## config.mk

```make
export PLATFORM = ihp-sg13g2
export DESIGN_NAME = boot_loader_ctrl
export DESIGN_NICKNAME = d
export VERILOG_FILES = /design/src/rtl/boot_loader_ctrl.sv
export SDC_FILE = /design/constraint.sdc
export NUM_CORES = 1
export LEC_CHECK = 0
export BUFFER_PORTS_ARGS = -buffer_cell sg13g2_buf_1
export CAP_MARGIN = 20
export CORE_MARGIN = 30
export CORE_UTILIZATION = 40
export CTS_CLUSTER_SIZE = 4
export DETAILED_ROUTE_END_ITERATION = 8
export REMOVE_ABC_BUFFERS = 1
export SYNTH_ARGS = -nofsm -noshare
export SYNTH_HDL_FRONTEND = slang
export SYNTH_SLANG_ARGS = --single-unit
```

## constraint.sdc

```tcl
create_clock -name clk -period 1.3 [get_ports clk]
set_input_delay 0.26 -clock clk [delete_from_list [all_inputs] [get_ports clk]]
set_output_delay 0.26 -clock clk [all_outputs]
set_load 0.05 [all_outputs]
```

## src/rtl/boot_loader_ctrl.sv

```systemverilog
// Program-load sequencer: length-prefixed byte stream -> 32-bit program RAM writes, CPU held in reset until loaded.
// Optional trailing checksum byte enabled by defining BOOT_LOADER_CHECKSUM_EN.
module boot_loader_ctrl #(
    parameter int unsigned ADDR_WIDTH     = 8,
    parameter int unsigned TIMEOUT_CYCLES = 1000000
) (
    input  logic                  clk,
    input  logic                  reset_n,
    input  logic                  boot_req,
    input  logic [7:0]            rx_data,
    input  logic                  rx_valid,
    output logic                  rx_ready,
    output logic                  ram_we,
    output logic [ADDR_WIDTH-1:0] ram_addr,
    output logic [31:0]           ram_wdata,
    output logic                  cpu_reset,
    output logic                  busy,
    output logic                  error,
    output logic [ADDR_WIDTH:0]   word_count
);

    localparam int unsigned           IDLE_W    = $clog2(TIMEOUT_CYCLES + 1);
    localparam logic [IDLE_W-1:0]     IDLE_LAST = IDLE_W'(TIMEOUT_CYCLES - 1);
    localparam logic [16:0]           MAX_WORDS = 17'(1 << ADDR_WIDTH);

    typedef enum logic [2:0] {
        S_LEN0,
        S_LEN1,
        S_DATA,
`ifdef BOOT_LOADER_CHECKSUM_EN
        S_CHK,
`endif
        S_DONE,
        S_RUN,
        S_ERROR
    } state_t;

    state_t      state, state_next;
    logic        accept;
    logic        timed;
    logic        timeout;
    logic        last_word;
    logic [7:0]  len_lo;
    logic [15:0] len;
    logic [16:0] length_rx;
    logic [1:0]  byte_idx;
    logic [23:0] word_buf;
    logic [IDLE_W-1:0] idle_cnt;
`ifdef BOOT_LOADER_CHECKSUM_EN
    logic [7:0]  checksum;
`endif

    assign accept    = rx_valid && rx_ready;
    assign length_rx = {1'b0, rx_data, len_lo};
    assign last_word = ((17'(word_count) + 17'd1) == {1'b0, len});
`ifdef BOOT_LOADER_CHECKSUM_EN
    assign timed     = (state == S_LEN1) || (state == S_DATA) || (state == S_CHK);
`else
    assign timed     = (state == S_LEN1) || (state == S_DATA);
`endif
    assign timeout   = timed && !accept && (idle_cnt == IDLE_LAST);

    always_ff @(posedge clk or negedge reset_n) begin
        if (!reset_n) state <= S_LEN0;
        else          state <= state_next;
    end

    always_comb begin
        state_next = state;
        if (boot_req) begin
            state_next = S_LEN0;
        end else begin
            case (state)
                S_LEN0: if (accept) state_next = S_LEN1;
                S_LEN1: begin
                    if (accept) begin
                        if (length_rx == 17'd0)          state_next = S_DONE;
                        else if (length_rx > MAX_WORDS)  state_next = S_ERROR;
                        else                             state_next = S_DATA;
                    end else if (timeout) begin
                        state_next = S_ERROR;
                    end
                end
                S_DATA: begin
                    if (accept && byte_idx == 2'd3 && last_word) begin
`ifdef BOOT_LOADER_CHECKSUM_EN
                        state_next = S_CHK;
`else
                        state_next = S_DONE;
`endif
                    end else if (timeout) begin
                        state_next = S_ERROR;
                    end
                end
`ifdef BOOT_LOADER_CHECKSUM_EN
                S_CHK: begin
                    if (accept)       state_next = (rx_data == checksum) ? S_DONE : S_ERROR;
                    else if (timeout) state_next = S_ERROR;
                end
`endif
                S_DONE:  state_next = S_RUN;
                S_RUN:   state_next = S_RUN;
                S_ERROR: state_next = S_ERROR;
                default: state_next = S_LEN0;
            endcase
        end
    end

    always_comb begin
        rx_ready  = 1'b0;
        busy      = 1'b0;
        cpu_reset = 1'b1;
        case (state)
            S_LEN0:  rx_ready = 1'b1;
            S_LEN1:  begin rx_ready = 1'b1; busy = 1'b1; end
            S_DATA:  begin rx_ready = 1'b1; busy = 1'b1; end
`ifdef BOOT_LOADER_CHECKSUM_EN
            S_CHK:   begin rx_ready = 1'b1; busy = 1'b1; end
`endif
            S_DONE:  busy = 1'b1;
            S_RUN:   cpu_reset = 1'b0;
            S_ERROR: rx_ready = 1'b1;
            default: ;
        endcase
    end

    // Bytes shift in from the top so the first byte lands in bits [7:0] once the word completes.
    always_ff @(posedge clk or negedge reset_n) begin
        if (!reset_n) begin
            ram_we     <= 1'b0;
            ram_addr   <= '0;
            ram_wdata  <= '0;
            word_count <= '0;
            error      <= 1'b0;
            len_lo     <= '0;
            len        <= '0;
            byte_idx   <= '0;
            word_buf   <= '0;
            idle_cnt   <= '0;
`ifdef BOOT_LOADER_CHECKSUM_EN
            checksum   <= '0;
`endif
        end else begin
            ram_we <= 1'b0;
            if (boot_req) begin
                ram_addr   <= '0;
                word_count <= '0;
                error      <= 1'b0;
                len_lo     <= '0;
                len        <= '0;
                byte_idx   <= '0;
                word_buf   <= '0;
                idle_cnt   <= '0;
`ifdef BOOT_LOADER_CHECKSUM_EN
                checksum   <= '0;
`endif
            end else begin
                if (timed && !accept) idle_cnt <= idle_cnt + IDLE_W'(1);
                else                  idle_cnt <= '0;

                if (state_next == S_ERROR && state != S_ERROR) error <= 1'b1;

                if (accept) begin
                    case (state)
                        S_LEN0: len_lo <= rx_data;
                        S_LEN1: len    <= {rx_data, len_lo};
                        S_DATA: begin
`ifdef BOOT_LOADER_CHECKSUM_EN
                            checksum <= checksum + rx_data;
`endif
                            byte_idx <= byte_idx + 2'd1;
                            if (byte_idx == 2'd3) begin
                                ram_we     <= 1'b1;
                                ram_addr   <= word_count[ADDR_WIDTH-1:0];
                                ram_wdata  <= {rx_data, word_buf};
                                word_count <= word_count + (ADDR_WIDTH+1)'(1);
                            end else begin
                                word_buf <= {rx_data, word_buf[23:8]};
                            end
                        end
                        default: ;
                    endcase
                end
            end
        end
    end

endmodule

```

==> metrics.cfg, run 1 <==
[finish]
multi_input_area_um2=3992
fill_cells=1400
n_antenna_cell=0
layout.cells.most_common_list=133 x buf_1, 119 x dfrbpq_1, 109 x nand2_1
area_growth_pct=27.13
final_util_pct=51.76
final_common_cell=buf_1
stdcell_area_um2=13210
fin_nets=766
drive_gt1_share_pct=14.02
ff_latch_area_um2=6084

[global_routing]
grt_max_degree=17
overflow=0
grt_pass1_vias=4535
antenna_found_initial=0
grt_pass1_wl_um=30380
track_usage_pct=5.343

[synthesis]
synth_comb_area_leader=simple AND/OR/NAND/NOR gates
synth-simple-area-share_pct=19.76
ys_seq_area_share_pct=58.44
synthXorXnorAreaFrac_pct=5.027
synth-seq-cells=124
syn_inst=568
muxShareOfSynthArea_pct=6.284
ys.warnings.count=1
netlist.area_leader.share_pct=58.44
synth_area_per_cell_um2=18.30
synth_compound_area_share_pct=6.877
synth_flop_cell=dfrbpq_1
synth.area.top_cells=dfrbpq_1 58%, nand2_1 7.7%, mux2_1 6.3%
yosysUniqueCellTypes=31
synth_area_um2=10390
synth_top_cell_by_area=dfrbpq_1

[cts]
cts-root-buf=buf_8
ctsHoldBuffers=0
cts_sinks=124
cts_tree=done
ctsHtreeMaxLevel=5
clock_path_buffers=3
numCtsBuffers=49
clk_latency_ns=0.37
clkTransAtPathRegs_ns=0.02

[placement]
numPortBuffers=65
place_congestion=0.5135
dpl_cell_area_um2=11520
hpwl_um=15020

[power_and_ir_drop]
power_density_nw_per_um2=818.1
vdd_ir_drop_max_mv=13.52
totalPowerFinal_uw=10810
leakage_uw=0.8626

[job]
maxCapViolations=0

[drt]
drt-pass1-iter-count=5
wl_per_cell_um=26.15
num_vias=4446
via_per_inst=5.881
drc_errors=0
drt-total-wl_um=19770
ant_nets=0
initialDrtViolationCount=169

[sta]
setup_violations=0
fanout_violations=1
worst_pin_slew_ns=0.2603
hold_ws_ns=0.1620
fin_crit_ns=1.252
slew_viol_final=0
rsz0062_at_grt=yes
fin_crit_sh_pct=96.28
timing.slew.headroom_pct=89.62
hold_viol=0
max_clock_freq_ghz=0.7989
finalSetupTns_ns=0
fin_skew_ns=0.01496

[floorplanning]
design.die.area_um2=48930
start_util_pct=40.72
rows=42
taps=0
io_pins=66
die_x_um=221.2
chipHeight_um=221.2
placeableCoreArea_um2=25530

[worst_setup_path]
critical_path_class=flip-flop to flip-flop
start_kind=flip-flop
critPathArrivalTime_ns=1.49
cp_max_fo=2
crit_path_end_kind=flip-flop
cpPeakStageDelay_ns=0.18
slowest_stage=dfrbpq_2
cp_cell_sequence=and4_1, nand4_1, nor4_2, buf_2, nand4_1, xor2_1, nor2_2
crit_top_cell=nand4_1
worstPathRequired_ns=1.54

[outcome]
violations=max-fanout violations
status=finished, violations left

[worst_hold_path]
hold_class=input port to flip-flop

-- metrics by stage --
step / setup slack [ns] / std cells
after floorplan: -1.190 / 531
after global placement: 0.02484 / 694
after detailed placement: -0.03651 / 695
after CTS: 0.006244 / 748
after global routing: -0.07174 / 756
final: 0.04832 / 756
-- kinds of logic (layout without fill, tap and decap cells) --
family,count (synthesis),count (layout)
simple gates,247,247
flops,124,124
compound gates,78,78
buf+inv,47,235
xor+xnor,36,36
mux,36,36
-- final cells by class --
class	count	share of cell area (%)
Sequential cell	124	46.04
Timing Repair Buffer	172	11.78
Clock inverter	4	0.1648
Clock buffer	49	11.38
Multi-Input combinational cell	397	30.21
Inverter	10	0.4256
-- power breakdown --
part	switching [uW]	internal, uW
Sequential	49.4	5290
Clock	1410	3650
Combinational	255	158
-- worst max-delay path: cells and delay by family (launching register included) --
kind | cells | cell delay (ns)
xor+xnor | 1 | 0.14
buf+inv | 1 | 0.12
flops | 1 | 0.18
simple gates | 5 | 0.69
-- flip-flops by register name (all words and copies together) (netlist names) --
name        flops
ram_wdata      32
word_buf       24
idle_cnt       20
len            16
word_count      9
len_lo          8
ram_addr        8
state           3
byte_idx        2
error           1
ram_we          1
-- per-layer routing --
layer	global-route usage (%)	vias up	wire, um
Metal2	13.48	1999	10890
Metal1	-	2365	-
Metal3	8.386	82	8451
Metal4	0.04475	0	430
Metal5	0	-	0
-- worst paths after layout --
path                                          from                   endpoint  slack (ns)  depth (start not counted)
max                          idle_cnt[0]$_DFF_PN0_     idle_cnt[18]$_DFF_PN0_        0.05                          7
max in group asynchronous                  reset_n     idle_cnt[16]$_DFF_PN0_        0.60                          3
min reg2reg                word_buf[7]$_DFFE_PN0P_    word_buf[7]$_DFFE_PN0P_        0.28                          2
min in group asynchronous                  reset_n  word_count[4]$_DFFE_PN0P_        0.29                          1
max reg2reg                  idle_cnt[0]$_DFF_PN0_     idle_cnt[18]$_DFF_PN0_        0.05                          7
min                                     rx_data[0]   word_buf[16]$_DFFE_PN0P_        0.16                          3
-- cell usage after synthesis, types with 2 or more instances --
library cell	count
xnor2_1	14
nor4_1	8
nand2b_1	28
nor2_2	2
buf_1	25
a21oi_1	41
nand4_1	7
inv_1	10
buf_4	3
mux2_1	36
and2_1	6
nor2_1	43
nor3_1	10
nand2_1	110
and4_1	4
nand3b_1	2
nand3_1	9
xor2_1	22
nor2b_1	12
buf_2	8
dfrbpq_1	124
o21ai_1	35
-- what timing repair did --
action,in CTS,in global routing
setup buffers,0,8
gates resized for setup,9,16
endpoints found under the setup margin,3,41
pin swaps,0,10
Note: power is estimated with default switching activity, not from simulation.
==> inputs of run 2 (changes only) <==
--- a/config.mk
+++ b/config.mk
@@ -8,9 +8,10 @@
 export BUFFER_PORTS_ARGS = -buffer_cell sg13g2_buf_1
 export CAP_MARGIN = 20
 export CORE_MARGIN = 30
-export CORE_UTILIZATION = 40
+export CORE_UTILIZATION = 52
 export CTS_CLUSTER_SIZE = 4
 export DETAILED_ROUTE_END_ITERATION = 8
+export PLACE_DENSITY = 0.77
 export REMOVE_ABC_BUFFERS = 1
 export SYNTH_ARGS = -nofsm -noshare
 export SYNTH_HDL_FRONTEND = slang
==> run 2 against run 1 <==
- the run still ends with max-fanout violations unresolved
- sequential power hardly changed
- combinational power is 4% higher
- fmax is 0.38% higher
- utilization is 15 points higher
- critical path type is now flip-flop to primary output
==> metrics.cfg, run 2 (synthesis results as in run 1) <==
[cts]
clock_path_buffers=3
cts_sinks=124
numCtsBuffers=49
clk_latency_ns=0.36
clkTransAtPathRegs_ns=0.02
cts_tree=done
ctsHtreeMaxLevel=5
cts-root-buf=buf_8

[global_routing]
track_usage_pct=6.731
grt_pass1_vias=4748
overflow=0
grt_pass1_wl_um=31450
antenna_found_initial=0
grt_max_degree=17

[job]
maxCapViolations=0

[sta]
slew_viol_final=0
finalSetupTns_ns=0
fin_skew_ns=0.005611
fanout_violations=1
setup_slack_ns=0.05305
fin_crit_sh_pct=95.92
hold_viol=0
worst_pin_slew_ns=0.2505
timing.slew.headroom_pct=90.01
setup_violations=0
fin_crit_ns=1.247
max_clock_freq_ghz=0.8020

[worst_setup_path]
critical_path_class=flip-flop to primary output
crit_path_end_kind=primary output
worstPathRequired_ns=1.04
cp_cell_sequence=buf_8, mux2_2, inv_4, buf_8
cp_max_fo=5
critPathArrivalTime_ns=0.99
crit_top_cell=buf_8
cpPeakStageDelay_ns=0.21
start_kind=flip-flop
reg2reg_slack_ns=0.09
slowest_stage=dfrbpq_2

[outcome]
violations=max-fanout violations
status=finished, violations left

[finish]
largest_registers=ram_wdata x32, word_buf x24, idle_cnt x20
largest_register_ffs=32
drive_gt1_share_pct=14.30
layout.cells.most_common_list=132 x buf_1, 122 x dfrbpq_1, 109 x nand2_1
largest-register=ram_wdata
final_util_pct=66.75
fin_cells=755
final_common_cell=buf_1
area_growth_pct=26.74
n_antenna_cell=0
fin_nets=765

[drt]
ant_nets=0
initialDrtViolationCount=210
wl_per_cell_um=26.65
drc_errors=0
drt-total-wl_um=20120
drt-pass1-iter-count=4
num_vias=4614
via_per_inst=6.111

[placement]
post-place-ws_ns=-0.005178
numPortBuffers=65
placed_cells=695
place_congestion=0.5142
hpwl_um=14590

[floorplanning]
rows=37
io_pins=66
chipHeight_um=201.4
die_x_um=201.4
start_util_pct=52.67
placeableCoreArea_um2=19740
design.die.area_um2=40560
taps=0

[power_and_ir_drop]
leakage_uw=0.5175
power_density_nw_per_um2=826.0
totalPowerFinal_uw=10880
vdd_ir_drop_max_mv=14.02

[worst_hold_path]
hold_class=input port to flip-flop

-- run 2: changes by cell type in the layout (fill, tap and decap cells not counted), sizes merged --
| cell | change |
|---|---|
| buf | -1 |
-- run 2: what timing repair did --
item / CTS / global route
gates cloned: 0 / 0
endpoints found under the setup margin: 3 / 34
resized for setup: 12 / 18
pin swaps: 0 / 8
setup buffers: 0 / 7
hold buffers: 0 / 0
-- run 2: power breakdown --
part           total [uW]  internal, uW  switching [uW]
registers            5340          5290            48.7
logic                 429           166             263
clock network        5110          3650            1460
-- run 2: worst max-delay path: cells and delay by family, from the launching register on --
family / cells / cell delay (ns)
mux: 1 / 0.19
buf+inv: 3 / 0.22
flops: 1 / 0.21
-- run 2: final cells by class --
cell class | count | area (um^2)
clock buffer | 49 | 1504
inverter | 10 | 59.88
multi-input combinational | 397 | 4006
timing repair buffer | 171 | 1504
fill | 867 | 6563
sequential | 124 | 6078
clock inverter | 4 | 21.77
-- run 2: worst paths after layout --
check	from	to	cells past startpoint
hold reg to reg	word_buf[5]$_DFFE_PN0P_	word_buf[5]$_DFFE_PN0P_	2
hold / removal	rx_data[0]	len[8]$_DFFE_PN0P_	3
setup / recovery	state[0]$_DFF_PN0_	rx_ready	4
max in group asynchronous	reset_n	state[0]$_DFF_PN0_	4
setup reg to reg	word_count[0]$_DFFE_PN0P_	state[0]$_DFF_PN0_	6
min in group asynchronous	reset_n	idle_cnt[6]$_DFF_PN0_	1
-- run 2: per-stage QoR --
step	hold slack [ns]	instance area, um^2
global route	0.1710	13170
finish	0.1728	13170
global placement	0.2725	11430
CTS	0.1535	13030
detailed placement	0.2788	11460
floorplan	0.2623	10070
-- run 2: layer usage --
layer   vias up  routed length [um]  track usage (%)
Metal5        -                   0                0
Metal4        0                 441           0.1332
Metal3       97                8254            10.11
Metal2     2157               11430            17.52
Metal1     2360                   -                -
==> inputs of run 3 (changes only) <==
--- a/config.mk
+++ b/config.mk
@@ -8,10 +8,11 @@
 export BUFFER_PORTS_ARGS = -buffer_cell sg13g2_buf_1
 export CAP_MARGIN = 20
 export CORE_MARGIN = 30
-export CORE_UTILIZATION = 52
+export CORE_UTILIZATION = 53
+export CTS_BUF_LIST = sg13g2_buf_8
 export CTS_CLUSTER_SIZE = 4
 export DETAILED_ROUTE_END_ITERATION = 8
-export PLACE_DENSITY = 0.77
+export PLACE_DENSITY = 0.79
 export REMOVE_ABC_BUFFERS = 1
 export SYNTH_ARGS = -nofsm -noshare
 export SYNTH_HDL_FRONTEND = slang
==> run 3 against run 2 <==
- global-route usage is 0.085 points lower
- worst hold slack improved by 0.058 ns
- the run still ends with max-fanout violations unresolved
- combinational power shrank 9.1%
- die area down 1.3%
- critical path depth increased by 2
- sequential share of layout area rose by 2.2 points
- utilization is 0.60 points lower
- final cell count is 1.5% lower
- clock skew barely moved
- routed wire length shrank 2.3%
- critical endpoint is now idle_cnt[17]$_DFF_PN0_
- via count fell by 3.8%
- largest cell class unchanged
==> metrics.cfg, run 3 (synthesis results as in run 1) <==
[outcome]
status=finished, violations left
violations=max-fanout violations

[floorplanning]
placeableCoreArea_um2=19010
design.die.area_um2=40020
taps=0
io_pins=66
chipHeight_um=200.0
start_util_pct=54.69
rows=36
die_x_um=200.0

[finish]
area_growth_pct=20.96
fin_nets=754
stdcell_area_um2=12570
n_antenna_cell=0
largest-register=ram_wdata
final_util_pct=66.15
layout.cells.most_common_list=133 x buf_1, 122 x dfrbpq_1, 109 x nand2_1
largest_register_ffs=32
drive_gt1_share_pct=12.10
final_common_cell=buf_1
largest_registers=ram_wdata x32, word_buf x24, idle_cnt x20

[drt]
num_vias=4439
drc_errors=0
via_per_inst=5.966
initialDrtViolationCount=200
drt-pass1-iter-count=4
ant_nets=0
wl_per_cell_um=26.42
drt-total-wl_um=19660

[cts]
clkTransAtPathRegs_ns=0.02
cts_sinks=124
numCtsBuffers=49
cts-root-buf=buf_8
clk_latency_ns=0.29
ctsHoldBuffers=0
cts_tree=done
clock_path_buffers=3
ctsHtreeMaxLevel=5

[placement]
numPortBuffers=65
dpl_cell_area_um2=11310
place_congestion=0.5076
post-place-ws_ns=-0.05218
hpwl_um=14900

[global_routing]
grt_pass1_wl_um=30870
grt_max_degree=17
overflow=0
antenna_found_initial=0
grt_pass1_vias=4636
track_usage_pct=6.646

[power_and_ir_drop]
vdd_ir_drop_max_mv=17.97
power_density_nw_per_um2=774.6
totalPowerFinal_uw=9740
leakage_uw=0.4897

[worst_setup_path]
critPathArrivalTime_ns=1.46
critical_path_class=flip-flop to flip-flop
start_kind=flip-flop
cp_max_fo=4
crit_path_end_kind=flip-flop
worstPathRequired_ns=1.47

[job]
maxCapViolations=0

[sta]
slew_viol_final=0
setup_violations=0
rsz0062_at_grt=yes
max_clock_freq_ghz=0.7733
fin_crit_sh_pct=99.48
fanout_violations=1
worst_pin_slew_ns=0.2591
finalSetupTns_ns=0
fin_skew_ns=0.006053
fin_crit_ns=1.293
setup_slack_ns=0.006803
timing.slew.headroom_pct=89.67
hold_viol=0

[worst_hold_path]
hold_class=input port to flip-flop

run 3: cell count changes in the layout (fill, tap and decap cells not counted), moves of 2 or more:
| cell | previous run | this run |
|---|---|---|
| buf_16 | 16 | 0 |
| buf_2 | 22 | 19 |
| buf_8 | 44 | 52 |
| nor2_1 | 39 | 41 |
| nor2_2 | 6 | 4 |
run 3: final timing paths:
| check | start | end | slack [ns] | depth (start not counted) |
|---|---|---|---|---|
| worst max-delay path | idle_cnt[3]$_DFF_PN0_ | idle_cnt[17]$_DFF_PN0_ | 0.007 | 6 |
| worst min-delay path | boot_req | byte_idx[1]$_DFFE_PN0P_ | 0.23 | 2 |
| max in group asynchronous | reset_n | word_buf[16]$_DFFE_PN0P_ | 0.54 | 4 |
| worst min register to register | word_buf[6]$_DFFE_PN0P_ | word_buf[6]$_DFFE_PN0P_ | 0.29 | 2 |
| min in group asynchronous | reset_n | ram_wdata[29]$_DFFE_PN0P_ | 0.29 | 2 |
| worst max register to register | idle_cnt[3]$_DFF_PN0_ | idle_cnt[17]$_DFF_PN0_ | 0.007 | 6 |
run 3: what timing repair did:
action,4_1_cts,5_1_grt
setup endpoints to repair,6,38
setup buffers,1,1
pin swaps,2,4
gates resized for setup,5,12
run 3: per-layer routing:
layer | wire [um] | track usage, %
Metal5 | 41 | 0
Metal4 | 680 | 0.08893
Metal3 | 8173 | 10.05
Metal2 | 10770 | 17.24
run 3: area by class of cell:
type	instances	area (um^2)
fillers	877	6434
clock inverters	4	21.77
flip-flops and latches	124	6078
inverters	10	56.25
repair buffers	160	1281
clock buffers	49	1156
multi-input cells	397	3981
run 3: stage by stage:
step	cells	hold WS, ns
final	744	0.2308
after global routing	744	0.2480
after CTS	743	0.2204
after detailed placement	689	0.2784
after global placement	688	0.2723
after floorplan	531	0.2623
run 3: critical path: stages, from the launching register on:
cell      delay, ns
dfrbpq_2       0.19
and4_1         0.18
nand4_1        0.16
nor4_2         0.20
nand4_1        0.22
xor2_1         0.18
nor2_2         0.05
run 3: report_power, final:
group	total, uW	switching [uW]	internal (uW)
Clock	4010	1250	2760
Combinational	390	252	138
Sequential	5340	49.5	5290
Total	9740	1550	8190
